This run uses the ASAP7 PDK with modified .lib files. The gates' delay, capacitance and power values were changed, so the results differ from those of the original ASAP7. The other PDK files (.lef, .gds, wire RC) are unchanged.

--- src/rtl/mips_pkg.sv ---
// rtl/mips_pkg.sv - shared fetch-stage constants and state encoding
package mips_pkg;

    localparam int OPCODE_MSB = 31;
    localparam int OPCODE_LSB = 26;
    localparam int FUNCT_MSB  = 5;
    localparam int FUNCT_LSB  = 0;
    localparam int WORD_BYTES = 4;

    localparam logic [31:0] NOP_INSTR = 32'h0000_0000;

    typedef enum logic [1:0] {
        ST_BOOT,
        ST_FETCH,
        ST_DISCARD,
        ST_HOLD
    } fetch_state_t;

endpackage

--- src/rtl/ifid_reg.sv ---
// rtl/ifid_reg.sv - IF/ID pipeline register slice with enable and bubble clear
module ifid_reg #(
    parameter int               WIDTH   = 32,
    parameter logic [WIDTH-1:0] CLR_VAL = '0
) (
    input  logic             clk_i,
    input  logic             rst_ni,
    input  logic             en_i,
    input  logic             clr_i,
    input  logic [WIDTH-1:0] d_i,
    output logic [WIDTH-1:0] q_o
);

    logic [WIDTH-1:0] data_q;

    // Clear beats enable so a redirect can bubble the stage even while stalled.
    always_ff @(posedge clk_i or negedge rst_ni) begin
        if (!rst_ni) begin
            data_q <= CLR_VAL;
        end else if (clr_i) begin
            data_q <= CLR_VAL;
        end else if (en_i) begin
            data_q <= d_i;
        end
    end

    assign q_o = data_q;

endmodule

--- src/rtl/ifetch_unit.sv ---
// rtl/ifetch_unit.sv - MIPS instruction fetch stage with skid buffer and branch redirect
module ifetch_unit
    import mips_pkg::*;
#(
    parameter int               WIDTH    = 32,
    parameter logic [WIDTH-1:0] RESET_PC = '0
) (
    input  logic             clk,
    input  logic             reset,
    input  logic             stall,
    input  logic             pcsrc_MEM,
    input  logic [WIDTH-1:0] pcbranch_MEM,
    output logic             imem_req,
    output logic [WIDTH-1:0] imem_addr,
    input  logic             imem_ready,
    input  logic [WIDTH-1:0] imem_rdata,
    output logic [WIDTH-1:0] instr_DEC,
    output logic [WIDTH-1:0] pcplus4_DEC,
    output logic             valid_DEC,
    output logic [5:0]       opcode,
    output logic [5:0]       funct,
    output logic             squash
);

    fetch_state_t     state_q, state_d;
    logic [WIDTH-1:0] pc_q, pc_d;
    logic [WIDTH-1:0] target_q, target_d;
    logic [WIDTH-1:0] skid_instr_q, skid_instr_d;
    logic [WIDTH-1:0] skid_pc4_q, skid_pc4_d;

    logic [WIDTH-1:0] pc_plus4;
    logic [WIDTH-1:0] branch_tgt;
    logic             ifid_clr;
    logic [WIDTH-1:0] ifid_instr_d;
    logic [WIDTH-1:0] ifid_pc4_d;
    logic             ifid_valid_q;

    assign pc_plus4   = pc_q + WIDTH'(WORD_BYTES);
    assign branch_tgt = pcbranch_MEM & ~WIDTH'(WORD_BYTES - 1);

    always_ff @(posedge clk or negedge reset) begin
        if (!reset) begin
            state_q      <= ST_BOOT;
            pc_q         <= RESET_PC;
            target_q     <= RESET_PC;
            skid_instr_q <= '0;
            skid_pc4_q   <= '0;
        end else begin
            state_q      <= state_d;
            pc_q         <= pc_d;
            target_q     <= target_d;
            skid_instr_q <= skid_instr_d;
            skid_pc4_q   <= skid_pc4_d;
        end
    end

    // When decode is free but nothing arrives, IF/ID takes a bubble so an old
    // instruction is never presented twice.
    always_comb begin
        state_d      = state_q;
        pc_d         = pc_q;
        target_d     = target_q;
        skid_instr_d = skid_instr_q;
        skid_pc4_d   = skid_pc4_q;
        imem_req     = 1'b0;
        ifid_clr     = ~stall;
        ifid_instr_d = imem_rdata;
        ifid_pc4_d   = pc_plus4;
        squash       = 1'b0;

        case (state_q)
            ST_BOOT: begin
                state_d = ST_FETCH;
            end
            ST_FETCH: begin
                imem_req = 1'b1;
                if (imem_ready) begin
                    pc_d = pc_plus4;
                    if (!stall) begin
                        ifid_clr = 1'b0;
                    end else begin
                        skid_instr_d = imem_rdata;
                        skid_pc4_d   = pc_plus4;
                        state_d      = ST_HOLD;
                    end
                end
            end
            ST_HOLD: begin
                if (!stall) begin
                    ifid_clr     = 1'b0;
                    ifid_instr_d = skid_instr_q;
                    ifid_pc4_d   = skid_pc4_q;
                    state_d      = ST_FETCH;
                end
            end
            ST_DISCARD: begin
                imem_req = 1'b1;
                if (imem_ready) begin
                    pc_d    = target_q;
                    state_d = ST_FETCH;
                end
            end
            default: begin
                state_d = ST_BOOT;
            end
        endcase

        // An unanswered request must stay on its old address, so the target waits.
        if (pcsrc_MEM) begin
            squash       = 1'b1;
            ifid_clr     = 1'b1;
            skid_instr_d = '0;
            skid_pc4_d   = '0;
            if (imem_req && !imem_ready) begin
                pc_d     = pc_q;
                target_d = branch_tgt;
                state_d  = ST_DISCARD;
            end else begin
                pc_d    = branch_tgt;
                state_d = ST_FETCH;
            end
        end
    end

    ifid_reg #(.WIDTH(WIDTH), .CLR_VAL(WIDTH'(NOP_INSTR))) u_ifid_instr (
        .clk_i  (clk),
        .rst_ni (reset),
        .en_i   (~stall),
        .clr_i  (ifid_clr),
        .d_i    (ifid_instr_d),
        .q_o    (instr_DEC)
    );

    ifid_reg #(.WIDTH(WIDTH), .CLR_VAL('0)) u_ifid_pc4 (
        .clk_i  (clk),
        .rst_ni (reset),
        .en_i   (~stall),
        .clr_i  (ifid_clr),
        .d_i    (ifid_pc4_d),
        .q_o    (pcplus4_DEC)
    );

    ifid_reg #(.WIDTH(1), .CLR_VAL(1'b0)) u_ifid_valid (
        .clk_i  (clk),
        .rst_ni (reset),
        .en_i   (~stall),
        .clr_i  (ifid_clr),
        .d_i    (1'b1),
        .q_o    (ifid_valid_q)
    );

    assign valid_DEC = ifid_valid_q;
    assign imem_addr = pc_q;
    assign opcode    = instr_DEC[OPCODE_MSB:OPCODE_LSB];
    assign funct     = instr_DEC[FUNCT_MSB:FUNCT_LSB];

endmodule

--- config.mk ---
export PLATFORM = asap7
export DESIGN_NAME = ifetch_unit
export DESIGN_NICKNAME = d
export VERILOG_FILES = /design/src/rtl/mips_pkg.sv /design/src/rtl/ifid_reg.sv /design/src/rtl/ifetch_unit.sv
export SDC_FILE = /design/constraint.sdc
export NUM_CORES = 1
export LEC_CHECK = 0
export ABC_AREA = 1
export ABC_CLOCK_PERIOD_IN_PS = 740
export BC_NLDM_LIB_FILES = /design/modified/asap7sc7p5t_AO_RVT_FF_nldm_211120.lib /design/modified/asap7sc7p5t_INVBUF_RVT_FF_nldm_220122.lib /design/modified/asap7sc7p5t_OA_RVT_FF_nldm_211120.lib /design/modified/asap7sc7p5t_SIMPLE_RVT_FF_nldm_211120.lib /design/modified/asap7sc7p5t_SEQ_RVT_FF_nldm_220123.lib
export BUFFER_PORTS_ARGS = -buffer_cell BUFx2_ASAP7_75t_R
export CAP_MARGIN = 40
export CORE_ASPECT_RATIO = 0.9
export CORE_MARGIN = 1.2
export CORE_UTILIZATION = 45
export CORNER = BC
export DETAILED_ROUTE_END_ITERATION = 16
export PLACE_DENSITY = 0.67
export SLEW_MARGIN = 15
export SYNTH_ARGS = -nofsm -noshare
export SYNTH_HDL_FRONTEND = slang
export SYNTH_SLANG_ARGS = --single-unit
--- constraint.sdc ---
# times in ps, capacitances in fF
create_clock -name clk -period 740 [get_ports clk]
set_input_delay 74 -clock clk [delete_from_list [all_inputs] [get_ports clk]]
set_output_delay 74 -clock clk [all_outputs]
set_load 1 [all_outputs]
--- asap7_excerpts/config.mk ---
# Excerpt of asap7/config.mk
# A value set with ?= is a default, which the design's own settings replace.
export DONT_USE_CELLS          = *x1p*_ASAP7* *xp*_ASAP7*
export DONT_USE_CELLS          += SDF* ICG*
export IO_PLACER_H             ?= M4
export IO_PLACER_V             ?= M5
export PLACE_DENSITY ?= 0.60
export MIN_ROUTING_LAYER       ?= M2
export MIN_CLK_ROUTING_LAYER   ?= M4
export MAX_ROUTING_LAYER       ?= M7
--- asap7_excerpts/tech.lef ---
# Excerpt of asap7/lef/asap7_tech_1x_201209.lef
LAYER M2
  TYPE ROUTING ;
  DIRECTION HORIZONTAL ;
  WIDTH 0.018 ;
  PITCH 0.045 0.036 ;
END M2
LAYER M3
  TYPE ROUTING ;
  DIRECTION VERTICAL ;
  PITCH 0.036 ;
  WIDTH 0.018 ;
END M3
LAYER M4
  TYPE ROUTING ;
  DIRECTION HORIZONTAL ;
  PITCH 0.048 ;
  WIDTH 0.024 ;
END M4
LAYER M5
  TYPE ROUTING ;
  DIRECTION VERTICAL ;
  PITCH 0.048 ;
  WIDTH 0.024 ;
END M5
LAYER M6
  TYPE ROUTING ;
  DIRECTION HORIZONTAL ;
  PITCH 0.064 ;
  WIDTH 0.032 ;
END M6
LAYER M7
  TYPE ROUTING ;
  DIRECTION VERTICAL ;
  PITCH 0.064 ;
  WIDTH 0.032 ;
  TYPE ROUTING ;
  DIRECTION VERTICAL ;
END M7
# Excerpt of asap7/lef/asap7sc7p5t_28_R_1x_220121a.lef
SITE asap7sc7p5t
  CLASS CORE ;
  SIZE 0.054 BY 0.270 ;
END asap7sc7p5t
--- asap7_excerpts/setRC.tcl ---
# Excerpt of asap7/setRC.tcl
# Resistance in kohm and capacitance in fF, per um of wire. Final timing uses extracted values instead.
set_layer_rc -layer M2 -resistance 4.62311E-02 -capacitance 1.84542E-01
set_layer_rc -layer M3 -resistance 3.63251E-02 -capacitance 1.53955E-01
set_layer_rc -layer M4 -resistance 2.03083E-02 -capacitance 1.89434E-01
set_layer_rc -layer M5 -resistance 1.93005E-02 -capacitance 1.71593E-01
set_layer_rc -layer M6 -resistance 1.18619E-02 -capacitance 1.76146E-01
set_layer_rc -layer M7 -resistance 1.25311E-02 -capacitance 1.47030E-01
set_wire_rc -signal -resistance 3.23151E-02 -capacitance 1.73323E-01
set_wire_rc -clock -resistance 5.13971E-02 -capacitance 1.44549E-01
--- asap7_excerpts/modified/cells.lib ---
/* modified .lib (not the original values) */
/* An excerpt, not the whole library; the values are the modified ones that the flow read. Cells:
   for some kinds of gate, the type with the most instances after synthesis (run 1). Some cells of
   the worst setup path after layout (run 1) are included. Delay tables are given for some arcs of
   that path, cut to the rows and columns near its slews and loads. Of an arc's conditions, only
   those that set its delay on the path are kept. Further tables are examples, with their first few
   index points only. Units and nominal conditions, the same in each file, are given once.
   Everything else is left out. */
/* /design/modified/asap7sc7p5t_AO_RVT_FF_nldm_211120.lib (modified) */
library (asap7sc7p5t_AO_RVT_FF_nldm_211120) {
  delay_model : table_lookup;
  capacitive_load_unit (1,ff);
  leakage_power_unit : "1pW";
  time_unit : "1ps";
  voltage_unit : "1V";
  input_threshold_pct_fall : 50;
  input_threshold_pct_rise : 50;
  nom_voltage : 0.77;
  output_threshold_pct_fall : 50;
  output_threshold_pct_rise : 50;
  slew_lower_threshold_pct_fall : 10;
  slew_lower_threshold_pct_rise : 10;
  slew_upper_threshold_pct_fall : 90;
  slew_upper_threshold_pct_rise : 90;
  lu_table_template (delay_template_7x7_x1) {
    variable_1 : input_net_transition;
    variable_2 : total_output_net_capacitance;
  }
  cell (AO21x1_ASAP7_75t_R) {
    area : 0.08748;
    leakage_power () {
      value : 155.829;
    }
    pin (Y) {
      direction : output;
      function : "(A1 * A2) + (B)";
    }
    pin (A1) {
      direction : input;
      capacitance : 0.843211;
    }
    pin (A2) {
      direction : input;
      capacitance : 0.862475;
    }
    pin (B) {
      direction : input;
      capacitance : 0.86287;
    }
  }
  cell (AO32x1_ASAP7_75t_R) {
    area : 0.11664;
    pin (Y) {
      direction : output;
      function : "(A1 * A2 * A3) + (B1 * B2)";
      timing () {
        related_pin : "B2";
        timing_sense : positive_unate;
        timing_type : combinational;
        when : "(A1 * A2 * !A3 * B1)";
        cell_fall (delay_template_7x7_x1) {
          index_1 ("80, 160, 320");
          index_2 ("0.72, 1.44, 2.88");
          values ( \
            "37.3542, 39.8202, 43.8582", \
            "48.4844, 51.2066, 55.4303", \
            "64.4962, 67.586, 72.2258" \
          );
        }
      }
    }
    pin (A1) {
      direction : input;
      capacitance : 0.756069;
    }
    pin (A2) {
      direction : input;
      capacitance : 0.638842;
    }
    pin (A3) {
      direction : input;
      capacitance : 0.703729;
    }
    pin (B1) {
      direction : input;
      capacitance : 0.660836;
    }
    pin (B2) {
      direction : input;
      capacitance : 0.602601;
    }
  }
}
/* /design/modified/asap7sc7p5t_INVBUF_RVT_FF_nldm_220122.lib (modified) */
library (asap7sc7p5t_INVBUF_RVT_FF_nldm_211120) {
  lu_table_template (delay_template_7x7_x1) {
    variable_1 : input_net_transition;
    variable_2 : total_output_net_capacitance;
  }
  cell (BUFx2_ASAP7_75t_R) {
    area : 0.0729;
    leakage_power () {
      value : 123.51;
    }
    pin (Y) {
      direction : output;
      function : "A";
      timing () {
        related_pin : "A";
        timing_sense : positive_unate;
        timing_type : combinational;
        cell_rise (delay_template_7x7_x1) {
          index_1 ("5, 10");
          index_2 ("1.44, 2.88");
          values ( \
            "14.373, 16.9633", \
            "16.1, 18.6837" \
          );
        }
      }
    }
    pin (A) {
      direction : input;
      capacitance : 0.55396;
    }
  }
  cell (INVx1_ASAP7_75t_R) {
    area : 0.04374;
    leakage_power () {
      value : 57.7307;
    }
    pin (Y) {
      direction : output;
      function : "!A";
    }
    pin (A) {
      direction : input;
      capacitance : 0.635856;
    }
  }
  cell (INVx2_ASAP7_75t_R) {
    area : 0.05832;
    pin (Y) {
      direction : output;
      function : "!A";
      timing () {
        related_pin : "A";
        timing_sense : negative_unate;
        timing_type : combinational;
        cell_fall (delay_template_7x7_x1) {
          index_1 ("40, 80");
          index_2 ("11.52, 23.04, 46.08");
          values ( \
            "29.4131, 44.53, 73.3747", \
            "38.5381, 57.5892, 87.4668" \
          );
        }
      }
    }
    pin (A) {
      direction : input;
      capacitance : 1.22802;
    }
  }
}
/* /design/modified/asap7sc7p5t_OA_RVT_FF_nldm_211120.lib (modified) */
library (asap7sc7p5t_OA_RVT_FF_nldm_211120) {
  lu_table_template (delay_template_7x7_x1) {
    variable_1 : input_net_transition;
    variable_2 : total_output_net_capacitance;
  }
  cell (OA21x2_ASAP7_75t_R) {
    area : 0.10206;
    pin (Y) {
      direction : output;
      function : "(A1 * B) + (A2 * B)";
      timing () {
        related_pin : "A2";
        timing_sense : positive_unate;
        timing_type : combinational;
        cell_fall (delay_template_7x7_x1) {
          index_1 ("80, 160");
          index_2 ("1.44, 2.88, 5.76");
          values ( \
            "35.6967, 38.6115, 43.2677", \
            "45.9836, 49.1609, 54.1166" \
          );
        }
      }
    }
    pin (A1) {
      direction : input;
      capacitance : 0.791497;
    }
    pin (A2) {
      direction : input;
      capacitance : 0.830067;
    }
    pin (B) {
      direction : input;
      capacitance : 0.814491;
    }
  }
  cell (OAI21x1_ASAP7_75t_R) {
    area : 0.11664;
    leakage_power () {
      value : 157.508;
    }
    pin (Y) {
      direction : output;
      function : "(!A1 * !A2) + (!B)";
    }
    pin (A1) {
      direction : input;
      capacitance : 1.58619;
    }
    pin (A2) {
      direction : input;
      capacitance : 1.38102;
    }
    pin (B) {
      direction : input;
      capacitance : 1.76498;
    }
  }
}
/* /design/modified/asap7sc7p5t_SIMPLE_RVT_FF_nldm_211120.lib (modified) */
library (asap7sc7p5t_SIMPLE_RVT_FF_nldm_250407) {
  lu_table_template (delay_template_7x7) {
    variable_1 : input_net_transition;
    variable_2 : total_output_net_capacitance;
  }
  power_lut_template (power_template_7x7) {
    variable_1 : input_transition_time;
    variable_2 : total_output_net_capacitance;
  }
  cell (AND2x2_ASAP7_75t_R) {
    area : 0.08748;
    cell_leakage_power : 112.409;
    leakage_power () {
      value : 112.409;
    }
    pin (Y) {
      direction : output;
      function : "(A * B)";
      timing () {
        related_pin : "A";
        timing_sense : positive_unate;
        timing_type : combinational;
        cell_rise (delay_template_7x7) {
          index_1 ("5, 10, 20");
          index_2 ("1.44, 2.88, 5.76");
          values ( \
            "15.8326, 18.5436, 23.2201", \
            "16.8894, 19.5978, 24.2681", \
            "18.7754, 21.4982, 26.1823" \
          );
        }
      }
    }
    pin (A) {
      direction : input;
      capacitance : 0.548561;
    }
    pin (B) {
      direction : input;
      capacitance : 0.559701;
    }
  }
  cell (NAND2x1_ASAP7_75t_R) {
    area : 0.08748;
    cell_leakage_power : 136.553;
    leakage_power () {
      value : 136.553;
    }
    pin (Y) {
      direction : output;
      function : "(!A) + (!B)";
      internal_power () {
        related_pin : "B";
        rise_power (power_template_7x7) {
          index_1 ("5, 10");
          index_2 ("0.72, 1.44, 2.88");
          values ( \
            "0.238273, 0.260509, 0.280855", \
            "0.217319, 0.236611, 0.259051" \
          );
        }
      }
    }
    pin (A) {
      direction : input;
      capacitance : 0.949502;
    }
    pin (B) {
      direction : input;
      capacitance : 0.950884;
    }
  }
  cell (NAND2x2_ASAP7_75t_R) {
    area : 0.1458;
    pin (Y) {
      direction : output;
      function : "(!A) + (!B)";
      timing () {
        related_pin : "B";
        timing_sense : negative_unate;
        timing_type : combinational;
        cell_rise (delay_template_7x7) {
          index_1 ("10, 20");
          index_2 ("5.76, 11.52, 23.04");
          values ( \
            "14.8946, 23.1481, 39.4129", \
            "18.4631, 26.7438, 43.0516" \
          );
        }
      }
    }
    pin (A) {
      direction : input;
      capacitance : 1.8472;
    }
    pin (B) {
      direction : input;
      capacitance : 1.95515;
    }
  }
  cell (NOR2x1_ASAP7_75t_R) {
    area : 0.08748;
    cell_leakage_power : 49.5427;
    leakage_power () {
      value : 49.5427;
    }
    pin (Y) {
      direction : output;
      function : "(!A * !B)";
      internal_power () {
        related_pin : "B";
        rise_power (power_template_7x7) {
          index_1 ("5, 10, 20");
          index_2 ("0.72, 1.44, 2.88");
          values ( \
            "0.850854, 0.870518, 0.886332", \
            "0.828992, 0.845299, 0.866789", \
            "0.825129, 0.833403, 0.847108" \
          );
        }
      }
    }
    pin (A) {
      direction : input;
      capacitance : 1.22017;
    }
    pin (B) {
      direction : input;
      capacitance : 1.23669;
    }
  }
  cell (NOR2x2_ASAP7_75t_R) {
    area : 0.1458;
    pin (Y) {
      direction : output;
      function : "(!A * !B)";
      timing () {
        related_pin : "A";
        timing_sense : negative_unate;
        timing_type : combinational;
        cell_fall (delay_template_7x7) {
          index_1 ("160, 320");
          index_2 ("11.52, 23.04, 46.08");
          values ( \
            "65.861, 94.1335, 138.092", \
            "86.6674, 124.097, 182.205" \
          );
        }
      }
    }
    pin (A) {
      direction : input;
      capacitance : 2.36131;
    }
    pin (B) {
      direction : input;
      capacitance : 2.49377;
    }
  }
  cell (OR2x2_ASAP7_75t_R) {
    area : 0.08748;
    cell_leakage_power : 171.946;
    leakage_power () {
      value : 171.946;
    }
    pin (Y) {
      direction : output;
      function : "(A) + (B)";
      timing () {
        related_pin : "A";
        timing_sense : positive_unate;
        timing_type : combinational;
        cell_rise (delay_template_7x7) {
          index_1 ("5, 10, 20");
          index_2 ("1.44, 2.88");
          values ( \
            "19.8543, 23.1282", \
            "22.0237, 25.2891", \
            "26.1124, 29.3776" \
          );
        }
      }
    }
    pin (A) {
      direction : input;
      capacitance : 0.706166;
    }
    pin (B) {
      direction : input;
      capacitance : 0.703612;
    }
  }
  cell (TIEHIx1_ASAP7_75t_R) {
    area : 0.04374;
    cell_leakage_power : 0.925385;
    leakage_power () {
      value : 0.925385;
    }
    pin (H) {
      direction : output;
      function : "1";
    }
  }
  cell (XOR2x2_ASAP7_75t_R) {
    area : 0.16038;
    cell_leakage_power : 168.76;
    leakage_power () {
      value : 168.76;
    }
    pin (Y) {
      direction : output;
      function : "(A * !B) + (!A * B)";
      timing () {
        related_pin : "A";
        timing_sense : non_unate;
        timing_type : combinational;
        cell_rise (delay_template_7x7) {
          index_1 ("5, 10, 20");
          index_2 ("1.44, 2.88, 5.76");
          values ( \
            "34.0328, 37.8417, 44.3255", \
            "36.1946, 40.0096, 46.4921", \
            "39.9543, 43.7725, 50.259" \
          );
        }
      }
    }
    pin (A) {
      direction : input;
      capacitance : 1.2647;
    }
    pin (B) {
      direction : input;
      capacitance : 1.37381;
    }
  }
}
/* /design/modified/asap7sc7p5t_SEQ_RVT_FF_nldm_220123.lib (modified) */
library (asap7sc7p5t_SEQ_RVT_FF_nldm_220123) {
  lu_table_template (delay_template_7x7) {
    variable_1 : input_net_transition;
    variable_2 : total_output_net_capacitance;
  }
  power_lut_template (passive_power_template_7x1) {
    variable_1 : input_transition_time;
  }
  cell (DFFASRHQNx1_ASAP7_75t_R) {
    area : 0.37908;
    leakage_power () {
      value : 266.939;
    }
    pin (QN) {
      direction : output;
      function : "IQN";
      timing () {
        related_pin : "CLK";
        timing_sense : non_unate;
        timing_type : rising_edge;
        cell_rise (delay_template_7x7) {
          index_1 ("5, 10, 20");
          index_2 ("11.52, 23.04");
          values ( \
            "99.976, 142.457", \
            "102.133, 144.523", \
            "105.865, 148.256" \
          );
        }
      }
    }
    pin (CLK) {
      direction : input;
      capacitance : 0.679255;
      internal_power () {
        when : "(!D * !RESETN * !SETN * !QN)";
        rise_power (passive_power_template_7x1) {
          index_1 ("5, 10");
          values ( \
            "0.34119, 0.336253" \
          );
        }
      }
    }
    pin (D) {
      direction : input;
      capacitance : 0.841629;
    }
    pin (RESETN) {
      direction : input;
      capacitance : 1.08393;
    }
    pin (SETN) {
      direction : input;
      capacitance : 1.57202;
    }
    ff (IQN,IQNN) {
      clear : "!SETN";
      clocked_on : "CLK";
      next_state : "!D";
      preset : "!RESETN";
    }
  }
}
# results with the modified .lib
# After elaboration in Yosys (flattened, before gate mapping)
# Cells that the tools add are included.
op_classes:
  addsub: 1
  eq_ne: 9
  mux: 34
  bitwise: 1
  n_reduce_logical: 11
op_table:
  columns: ["cell", "count"]
  rows:
  - ["$mux 32", 18]
  - ["$pmux 32 s2", 1]
  - ["$add 32x3->32 const B", 1]
  - ["$mux 2", 6]
  - ["$ne 3x3->1 const B", 4]
  - ["$pmux 2 s4", 1]
  - ["$reduce_and 4->1", 2]
  - ["$mux 1", 7]
  - ["$eq 2x2->1 const B", 2]
  - ["$reduce_and 2->1", 2]
  - ["$reduce_bool 2->1", 2]
  - ["$reduce_bool 3->1", 1]
  - ["$eq 2x1->1 const B", 1]
  - ["$logic_not 2->1", 1]
  - ["$ne 2x1->1 const B", 1]
  - ["$ne 2x2->1 const B", 1]
  - ["$pmux 1 s2", 1]
  - ["$reduce_or 2->1", 1]
  - ["$logic_and 1x1->1", 1]
  - ["$logic_not 1->1", 1]
  - ["$not 1->1", 1]
word_totals:
  register_bits: 193
  input_bits: 69
  word_cells: 64

# Depth between registers and ports, before layout
# Gate-level depths: netlist (run 1).
logic_depth:
  depth_word: 6
  ltp_mapped: 11

# By module
# Synthesis (run 1) repeated with hierarchy kept, for this count alone.
hier_totals:
  hier_cells: 1306
  hier_area_um2: 184.583
modules_own_cells:
  columns: ["module", "n_inst", "cells_each", "area_each_um2"]
  rows:
  - ["ifetch_unit", 1, 948, 122.691]
  - ["ifid_reg at u_ifid_instr ...", 2, 175, 30.326]
  - ["ifid_reg at u_ifid_valid", 1, 8, 1.239]

# Worst setup path after synthesis (run 1)
# OpenSTA, ideal clock, no wires.
synth_path:
  path_type: "flip-flop to flip-flop"
  start: "register state_q[0]"
  end: "register skid_pc4_q[15]"
  setup_ps: 23.2
  t_arrival_ps: 252.6
  slack_ps: 464.1
  path_stages_with_launch: 8
  n_path_buf: 1
  synth_period_minus_slack_ps: 275.9
  cell_sequence: "DFFASRHQNx1 -> INVx1 -> NAND2x1 -> INVx1 -> AND4x1 -> INVx1 -> BUFx3 -> OAI22x1"
synth_between:
  elab_chain_len: 3
synth_lines:
  columns: ["element", "line", "source"]
  rows:
  - ["start, declared", "ifetch_unit.sv:25", "fetch_state_t state_q, state_d;"]
  - ["start signal, assigned", "ifetch_unit.sv:49", "state_q <= state_d;"]
  - ["$eq 2x1->1", "ifetch_unit.sv:71", "case (state_q)"]
  - ["$reduce_bool 2->1 (no line)", null, null]
  - ["$reduce_and 2->1 (no line)", null, null]
  - ["end signal, assigned", "ifetch_unit.sv:53", "skid_pc4_q <= skid_pc4_d;"]
  - ["end, declared", "ifetch_unit.sv:29", "logic [WIDTH-1:0] skid_pc4_q, skid_pc4_d;"]
# No other way between the ends.
# A chain may end at the register's enable or synchronous reset.

# Worst setup path in the final report (run 1)
layout_path:
  start: "register state_q[1]"
  end: "register u_ifid_instr.data_q[4], in the netlist u_ifid_instr.q_o[4]"
layout_between:
  elab_chain_len: 4
  elab_cells_between_ends: 8
  classes_between: "eq/ne: 3; mux: 5"
layout_lines:
  columns: ["element", "line", "source"]
  rows:
  - ["$eq 2x2->1 / $eq 2x1->1 (equally long branches)", "ifetch_unit.sv:71", null]
  - ["$pmux 1 s2 / $mux 32 (equally long branches)", "ifetch_unit.sv:71", null]
  - ["$mux 1 / $mux 32 (equally long branches)", "ifetch_unit.sv:109, ifid_reg.sv:22", null]
  - ["$ne 2x1->1 (no line) / $mux 32 (equally long branches)", null, null]
  - ["end signal, assigned", "ifid_reg.sv:23", "data_q <= d_i;"]
  - ["end, declared", "ifid_reg.sv:14", "logic [WIDTH-1:0] data_q;"]
# Parallel ways exist; a longest one is shown, timed or not. The select of a mux whose other input is x is not followed.

# Cells and area after synthesis (run 1), for the excerpt's cell types
synth_cells_by_type:
  columns: ["cell", "count", "total_area_um2"]
  rows:
  - ["DFFASRHQNx1", 189, 71.646]
  - ["INVx1", 177, 7.742]
  - ["NAND2x1", 102, 8.923]
  - ["NOR2x1", 92, 8.048]
  - ["AO21x1", 91, 7.961]
  - ["BUFx2", 78, 5.686]
  - ["OAI21x1", 59, 6.882]
  - ["AO32x1", 46, 5.365]
  - ["OA21x2", 31, 3.164]
  - ["XOR2x2", 13, 2.085]
  - ["NAND2x2", 8, 1.166]
  - ["NOR2x2", 6, 0.875]
  - ["AND2x2", 3, 0.262]
  - ["OR2x2", 2, 0.175]
  - ["INVx2", 2, 0.117]
  - ["TIEHIx1", 1, 0.044]
  - ["other types (17)", 166, 21.753]
  - ["total", 1066, 151.894]

# Worst setup path after layout (run 1), arc by arc
# Extracted parasitics: loads include the wires, and delays are computed at the effective capacitance, not at the whole load.
layout_launch:
  path_type: "flip-flop to flip-flop"
  launch_clk_at_ps: 73.8
layout_arcs:
  columns: ["cell", "pins", "edges", "input_wire_delay_ps", "input_slew_ps", "fanout", "load_cap_fF", "arc_delay_ps", "t_out_ps"]
  rows:
  - ["DFFASRHQNx1", "CLK -> QN", "rise -> rise", 0.0, 19.5, 16, 21.74, 141.0, 214.8]
  - ["NOR2x2", "A -> Y", "rise -> fall", 1.0, 196.8, 18, 26.45, 105.8, 321.7]
  - ["OA21x2", "A2 -> Y", "fall -> fall", 1.0, 144.2, 1, 2.00, 45.1, 367.8]
  - ["NAND2x2", "B -> Y", "fall -> rise", 0.1, 14.5, 16, 17.25, 29.5, 397.4]
  - ["INVx2", "A -> Y", "rise -> fall", 6.3, 77.6, 49, 43.87, 75.2, 478.9]
  - ["AO32x1", "B2 -> Y", "fall -> fall", 20.8, 154.9, 1, 1.15, 49.3, 549.1]
layout_capture:
  t_arrival_ps: 549.3
  required_time_ps: 804.7
  slack_ps: 255.4

# results with the modified .lib
==> results.ini, run 1 <==
[timing]
min_period_over_period=0.655
setup_viol=0
hold_viol=0
rsz0062_at_grt=false
fin_skew_ps=5.97
fmax_mhz=2060
setup_tns_ps=0
holdWs_ps=5.66
worst_pin_slew_ps=197
slew_headroom=0.383
finalCriticalPeriod_ps=485
slew_violations=0

[layout]
final_core_util=0.547
instances_no_fill=1514
drive_gt1_frac=0.239
area_growth_pct=18.0
stdcell_area_sq_um=179
diodes=0
nNetsFinal=1444

[worst_setup_path]
required_ps=805
worst_setup_path_start_kind=flip-flop
crit_fanout=49
critical_path_arrival_ps=549
path_class=flip-flop to flip-flop
cp-end-kind=flip-flop

[clock_tree]
clk_pin_slew_ps=21
clkLatencyLatePin_ps=74
htreeDepth=4
cts-resized-gates=0
clockRootBuffer=BUFx4
clock_path_buffers=2
cts_tree=done
cts_buffers=17
cts_hold_buffers=0
post_cts.repair.setup_buffers=0
numClockSinks=189

[global_routing]
grt_pass1_wl_um=5290
grt-ovfl-total=0
grt_max_degree=87
grt_pass1_vias=9407
grtUsageTotal=0.0970

[logic_synthesis]
async_flop_share=1.00
synth_seq_cells=189
syn-cell-area_sq_um=152
ys_seq_area_frac=0.472
yosysWarnings=1
yosys_most_used_dff=DFFASRHQNx1
postSynthAreaPerCell_sq_um=0.142
ys_types=33
netlist_instances=1066

[outcome]
status=finished clean

[drt]
highest_layer=M5
vias_per_cell=7.29
wl_um=3480
wl_m3_um=1550
routedWlPerCell_um=2.30
m2_length_um=1420
route.m4.wl_um=389
drtIter0Drc=253
drcViolationCount=0
drtAntennaViolNets=0
drt_first_pass_iters=5
vias=11000

[worst_hold_path]
hold_class=primary input to flip-flop

[floorplanning]
die_width_um=21.8
io_pins=180
start_util=0.463
core_area_sq_um=328
rows=63
dieArea_sq_um=432
die_y_um=19.8

[power_and_ir_drop]
irDropWorstVdd_uv=3210
power_density_nw_per_um2=12300
p_leak_nw=121

[placement]
dpl.cell_count=1480
port-buffer-count=175
place_congestion=0.552
place_area_sq_um=172
place_hpwl_um=2510

[flow_run]
drv_cap=0

==> worst paths after layout <==
path	start	end	slack (ps)	cells past startpoint
hold reg to reg	u_ifid_pc4.q_o[10]	u_ifid_pc4.q_o[10]	54	1
setup / recovery	state_q[1]	u_ifid_instr.q_o[4]	255	5
max in group asynchronous	reset	u_ifid_instr.q_o[13]	578	3
setup reg to reg	state_q[1]	u_ifid_instr.q_o[4]	255	5
hold / removal	imem_rdata[23]	skid_instr_q[23]	6	2
min in group asynchronous	reset	target_q[18]	7	1
==> cell type report <==
cell class	instances	area, sq um
Fill cell	1726	149
Tie cell	191	8.35
Timing Repair Buffer	192	15.9
Multi-Input combinational cell	602	65.1
Tap cell	126	3.67
Inverter	182	8.11
Clock inverter	12	2.30
Sequential cell	189	71.6
Clock buffer	20	4.16
==> through the flow <==
stage               power [mW]  worst slack (ps)
finish                    2.20               255
global route              2.27               248
CTS                       2.21               268
detailed placement        1.77               256
global placement          1.76               256
floorplan                 1.54               464
==> registers in the layout, summed over array words and instances (netlist names) <==
signal            count
state_q               2
u_ifid_pc4.q_o       31
imem_addr            30
skid_pc4_q           31
u_ifid_instr.q_o     32
u_ifid_valid.q_o      1
target_q             30
skid_instr_q         32
==> synthesized netlist by cell type (9+ instances only) <==
master	n	area, sq um
OA22x2	34	4.96
BUFx3	9	0.787
NAND2x1	102	8.92
NOR2x1	92	8.05
OAI22x1	17	2.48
OAI21x1	59	6.88
AO21x1	91	7.96
AO22x1	49	6.43
INVx1	177	7.74
BUFx2	78	5.69
OA21x2	31	3.16
AO32x1	46	5.37
DFFASRHQNx1	189	71.6
XOR2x2	13	2.08
AOI21x1	28	3.27
==> worst max-delay path, stage by stage (launching register included) <==
cell         delay, ps
DFFASRHQNx1        141
NOR2x2             106
OA21x2              45
NAND2x2             29
INVx2               75
AO32x1              49
==> power by group <==
group / internal [mW] / leakage (nW) / total, mW / switching [mW]
registers: 0.497 / 28.6 / 0.621 / 0.124
logic: 0.574 / 84.2 / 1.14 / 0.569
clock network: 0.245 / 8.17 / 0.440 / 0.195
==> cell usage in the layout (no fill, tap or decap), drive strengths merged <==
cell       count
NOR3           1
OA21          31
AND4           1
AOI22          5
INV          190
CKINVDC        4
AO32          46
OAI22         17
AO31           1
AO21          91
AO22          49
AOI21         28
NOR2          98
AND3           2
XOR2          13
TIEHI        189
OA22          34
TIELO          2
OA211          3
OAI21         59
NAND3          8
NAND2        110
AND2           3
DFFASRHQN    189
OR2            2
BUF          212
==> logic make-up (layout without fill, tap and decap cells) <==
logic type	count (synthesis)	count (layout)	synth area share
compound gates	364	364	0.275
buf+inv	273	406	0.0993
simple gates	225	225	0.139
flops	189	189	0.472
xor+xnor	13	13	0.0137
other cells	2	191	0.000576
==> routing by layer <==
layer / vias to the layer above / global-route usage
M1: 3939 / -
M2: 6162 / 0.253
M3: 825 / 0.176
M4: 113 / 0.0275
M5: 0 / 0.0219
M6: 0 / 0
M7: - / 0
Power figures use the tool's default switching activity.
==> inputs of run 2 (changes only) <==
- ABC_CLOCK_PERIOD_IN_PS: 740 -> 430
- PLACE_DENSITY: 0.67 -> 0.69
- clock period: 740 -> 430 ps (I/O delays scaled with it)
# results with the modified .lib
==> run 2 against run 1 <==
Flip-flop and latch count is the same; combinational power rose by 75%; wire length increased by 4.7%; fmax is 45% higher; die area unchanged; design area rose by 5.9%; critical path type unchanged.
==> results.ini, run 2 (synthesis results as in run 1) <==
[worst_setup_path]
cp-end-kind=flip-flop
startpoint=state_q[1]
worst_setup_path_start_kind=flip-flop
crit_fanout=49
critical_path_arrival_ps=402
crit-reg2reg-launch=state_q[1]
required_ps=498
path_class=flip-flop to flip-flop

[layout]
stdcell_area_sq_um=190
diodes=0
final_cell_mix=BUFx2 (319), DFFASRHQNx1 (189), TIEHIx1 (189)
final_common_cell=BUFx2
nNetsFinal=1593
multiInputGateArea_sq_um=65.1
fill_cells=1752
area_growth_pct=25.0
final_core_util=0.579
drive_gt1_frac=0.313
regArea_sq_um=71.6

[flow_run]
drv_cap=0

[timing]
fmax_mhz=2990
min_period_over_period=0.778
worst_pin_slew_ps=221
setup_viol=0
setup_tns_ps=0
finalCriticalPeriod_ps=334
setup_ws_ps=95.5
slew_headroom=0.309
hold_viol=0
fin_skew_ps=6.43
rsz0062_at_grt=false
slew_violations=0

[placement]
place_congestion=0.553
place_hpwl_um=2540
dp_slack_ps=104
place_area_sq_um=172
port-buffer-count=175

[global_routing]
grt_pass1_wl_um=5630
grt_max_degree=77
grt_pass1_vias=10400
grt-ovfl-total=0
grtUsageTotal=0.102

[power_and_ir_drop]
p_leak_nw=128
irDropWorstVdd_uv=6330
power_density_nw_per_um2=19900
total_power_mw=3.78

[drt]
drcViolationCount=0
routedWlPerCell_um=2.19
drtIter0Drc=230
vias=11600
wl_um=3640
drtAntennaViolNets=0
drt_first_pass_iters=3
vias_per_cell=6.97

[clock_tree]
htreeDepth=4
clock_path_buffers=2
cts-resized-gates=0
cts_tree=done
clockRootBuffer=BUFx4
numClockSinks=189
cts_buffers=17
clkLatencyLatePin_ps=76
clk_pin_slew_ps=24

[outcome]
status=finished clean

[floorplanning]
io_pins=180
start_util=0.463
core_area_sq_um=328
rows=63
die_width_um=21.8
dieArea_sq_um=432
die_y_um=19.8

[worst_hold_path]
min-delay-start=imem_rdata[7]
hold_class=primary input to flip-flop

[run 2: changes by cell type in the layout (fill, tap and decap cells not counted)]
| cell | before | now |
|---|---|---|
| BUFx2 | 174 | 319 |
| BUFx3 | 8 | 14 |
| BUFx16f | 6 | 1 |
| BUFx6f | 2 | 6 |
| CKINVDCx5p33 | 0 | 3 |
| INVx8 | 2 | 0 |
| BUFx10 | 17 | 16 |
| BUFx12 | 1 | 0 |
| BUFx24 | 1 | 0 |
| CKINVDCx14 | 0 | 1 |
| CKINVDCx8 | 1 | 2 |
| INVx3 | 4 | 3 |
[run 2: area by class of cell]
class | count | share of cell area
Multi-Input combinational cell | 602 | 0.343
Tap cell | 126 | 0.0194
Inverter | 182 | 0.0427
Sequential cell | 189 | 0.377
Clock buffer | 18 | 0.0184
Tie cell | 191 | 0.0440
Timing Repair Buffer | 341 | 0.136
Clock inverter | 14 | 0.0191
[run 2: final timing paths]
kind,to,slack (ps),cells past startpoint
max,u_ifid_pc4.q_o[18],96,6
min,skid_instr_q[7],4,4
max reg2reg,u_ifid_pc4.q_o[18],96,6
min reg2reg,u_ifid_pc4.q_o[10],54,1
max in group asynchronous,skid_instr_q[19],304,4
min in group asynchronous,skid_pc4_q[27],7,3
[run 2: layer usage]
metal  track usage  vias to the layer above  wire length (um)
M1               -                     4237                 -
M2           0.260                     6434              1430
M3           0.190                      788              1660
M4          0.0275                      128               419
M5          0.0251                        2               132
M6               0                        0                 0
M7               0                        -                 0
[run 2: timing repair]
action,in CTS,in global routing
setup buffers,0,0
hold endpoints to repair,183,11
hold buffers,134,11
endpoints found under the setup margin,0,0
[run 2: through the flow]
stage	cells	hold WS [ps]
after global routing	1663	0.0629
final	1663	4.31
after CTS	1652	0.0120
after floorplan	1255	19.7
after global placement	1485	46.4
after detailed placement	1486	46.6
[run 2: power breakdown]
part           total [mW]  switching [mW]  internal [mW]
clock network       0.719           0.351          0.368
logic                2.00            1.00           1.00
registers            1.06           0.207          0.854
[run 2: critical path, stage by stage, from the launching register on]
cell and delay (ps):
DFFASRHQNx1 95, NOR2x2 31, OA21x2 29, NAND2x2 29, INVx2 75, OA21x2 36
AO22x1 18
==> inputs of run 3 (changes only) <==
- ABC_CLOCK_PERIOD_IN_PS: 430 -> 300
- clock period: 430 -> 300 ps (I/O delays scaled with it)
# results with the modified .lib
==> run 3 against run 2 <==
Clock power is 47% higher; total power is 50% higher; flip-flop and latch count stayed put; count of clock-buffer cells in the layout is 3 higher; setup slack worse by 86 ps; register-to-register slack worse by 86 ps; global-route usage is 0.17 points higher; clock skew is 1.2 ps higher; fmax is 15% higher; via count is 4.3% higher; final cell count is 6.2% higher; largest cell class unchanged; largest power group unchanged.
==> results.ini, run 3 (synthesis results as in run 1) <==
[power_and_ir_drop]
intPower_mw=3.46
p_sw_mw=2.23
swShare=0.392
share_seq_of_total_power=0.258
pwr-share-comb=0.555
irDropWorstVdd_uv=9780
clockPowerShare=0.187
p_leak_nw=137
total_power_mw=5.69
power_density_nw_per_um2=28800

[worst_setup_path]
required_ps=354
path_class=flip-flop to flip-flop
cp_slowest_cell=DFFASRHQNx1
critical_path.most_common_cell=NAND2x1
crit_family=simple AND/OR/NAND/NOR gates
path_cells=NOR2x1 > NAND2x1 > NOR2x2 > NAND2x1 > XOR2x2 > AO21x1 > AOI21x1
worst_setup_path_start_kind=flip-flop
path_depth=7
slowest_delay_ps=82
path_buf_inv=0
cp-end-kind=flip-flop
ff2ff_path_depth=7
crit_fanout=6
critical_path_arrival_ps=345

[layout]
final_common_cell=BUFx2
instances_no_fill=1766
drive_gt1_frac=0.356
final_cell_mix=BUFx2 (392), DFFASRHQNx1 (189), TIEHIx1 (189)
fill_cells=1693
area_growth_pct=30.2
nNetsFinal=1696
multiInputGateArea_sq_um=65.1
diodes=0
final_core_util=0.603
regArea_sq_um=71.6

[global_routing]
grt_pass1_vias=10800
grtUsageTotal=0.104
grt_pass1_wl_um=5740
grt-ovfl-total=0
grt_max_degree=56

[drt]
drtAntennaViolNets=0
drcViolationCount=0
drt_first_pass_iters=4
routedWlPerCell_um=2.09
wl_um=3700
drtIter0Drc=217
vias=12100
vias_per_cell=6.84

[timing]
fmax_mhz=3440
setup_viol=0
fin_skew_ps=7.67
min_period_over_period=0.970
slew_violations=0
setup_tns_ps=0
rsz0062_at_grt=false
finalCriticalPeriod_ps=291
slew_headroom=0.395
setup_ws_ps=9.14
worst_pin_slew_ps=194
hold_viol=0

[placement]
dp_slack_ps=12.2
port-buffer-count=175
dpl.cell_count=1512
place_hpwl_um=2600
place_congestion=0.558

[clock_tree]
numClockSinks=189
clk_pin_slew_ps=20
clockRootBuffer=BUFx4
cts_tree=done
htreeDepth=4
clock_path_buffers=2
clkLatencyLatePin_ps=76
cts_buffers=17

[floorplanning]
die_width_um=21.8
io_pins=180
rows=63
die_y_um=19.8
dieArea_sq_um=432
core_area_sq_um=328
start_util=0.463

[worst_hold_path]
hold_class=primary input to flip-flop
hold_depth=5

[flow_run]
drv_cap=0

[outcome]
status=finished clean

## run 3: worst reg2reg max path, stage by stage (launching register included)
cell	delay, ps
DFFASRHQNx1	82
NOR2x1	26
NAND2x1	23
NOR2x2	29
NAND2x1	31
XOR2x2	49
AO21x1	22
AOI21x1	10
## run 3: power groups by stage
stage	Sequential (mW)	Combinational [mW]	Clock (mW)
after global placement	1.49	2.89	0
after floorplan	1.44	2.36	0
after CTS	1.47	3.13	1.07
final	1.47	3.16	1.06
after global routing	1.48	3.27	1.10
after detailed placement	1.50	2.92	0
## run 3: worst paths after layout
kind | startpoint | end | slack [ps]
hold reg to reg | u_ifid_pc4.q_o[9] | u_ifid_pc4.q_o[9] | 56
min in group asynchronous | reset | target_q[22] | 11
setup reg to reg | imem_addr[9] | imem_addr[12] | 9
setup / recovery | imem_addr[9] | imem_addr[12] | 9
max in group asynchronous | reset | u_ifid_instr.q_o[21] | 213
hold / removal | imem_rdata[27] | skid_instr_q[27] | 2
## run 3: final cells by class
type                       count  area share
sequential                   189       0.362
tap                          126      0.0186
tie                          191      0.0422
clock buffer                  21      0.0216
multi-input combinational    602       0.329
clock inverter                11      0.0120
timing repair buffer         444       0.173
inverter                     182      0.0410
## run 3: per-stage QoR
| step | area, sq um | hold WS (ps) |
|---|---|---|
| global placement | 174 | 40.0 |
| finish | 198 | 2.33 |
| floorplan | 160 | 6.67 |
| detailed placement | 175 | 40.1 |
| global route | 198 | 0.0316 |
| CTS | 197 | 0.269 |
## run 3: what timing repair did
| item | in CTS | in global routing |
|---|---|---|
| setup buffers | 0 | 3 |
| hold endpoints to repair | 182 | 5 |
| hold buffers | 214 | 5 |
| endpoints found under the setup margin | 0 | 3 |
## run 3: per-layer routing
layer  wire, um  vias up  part of all wire  global-route usage
M2         1390     6639              0.38               0.258
M4          471      128              0.13              0.0311
M6            0        0                 0                   0
M1            -     4443                 -                   -
M3         1700      871              0.46               0.197
M5          131        2             0.035              0.0246
M7            0        -                 0                   0
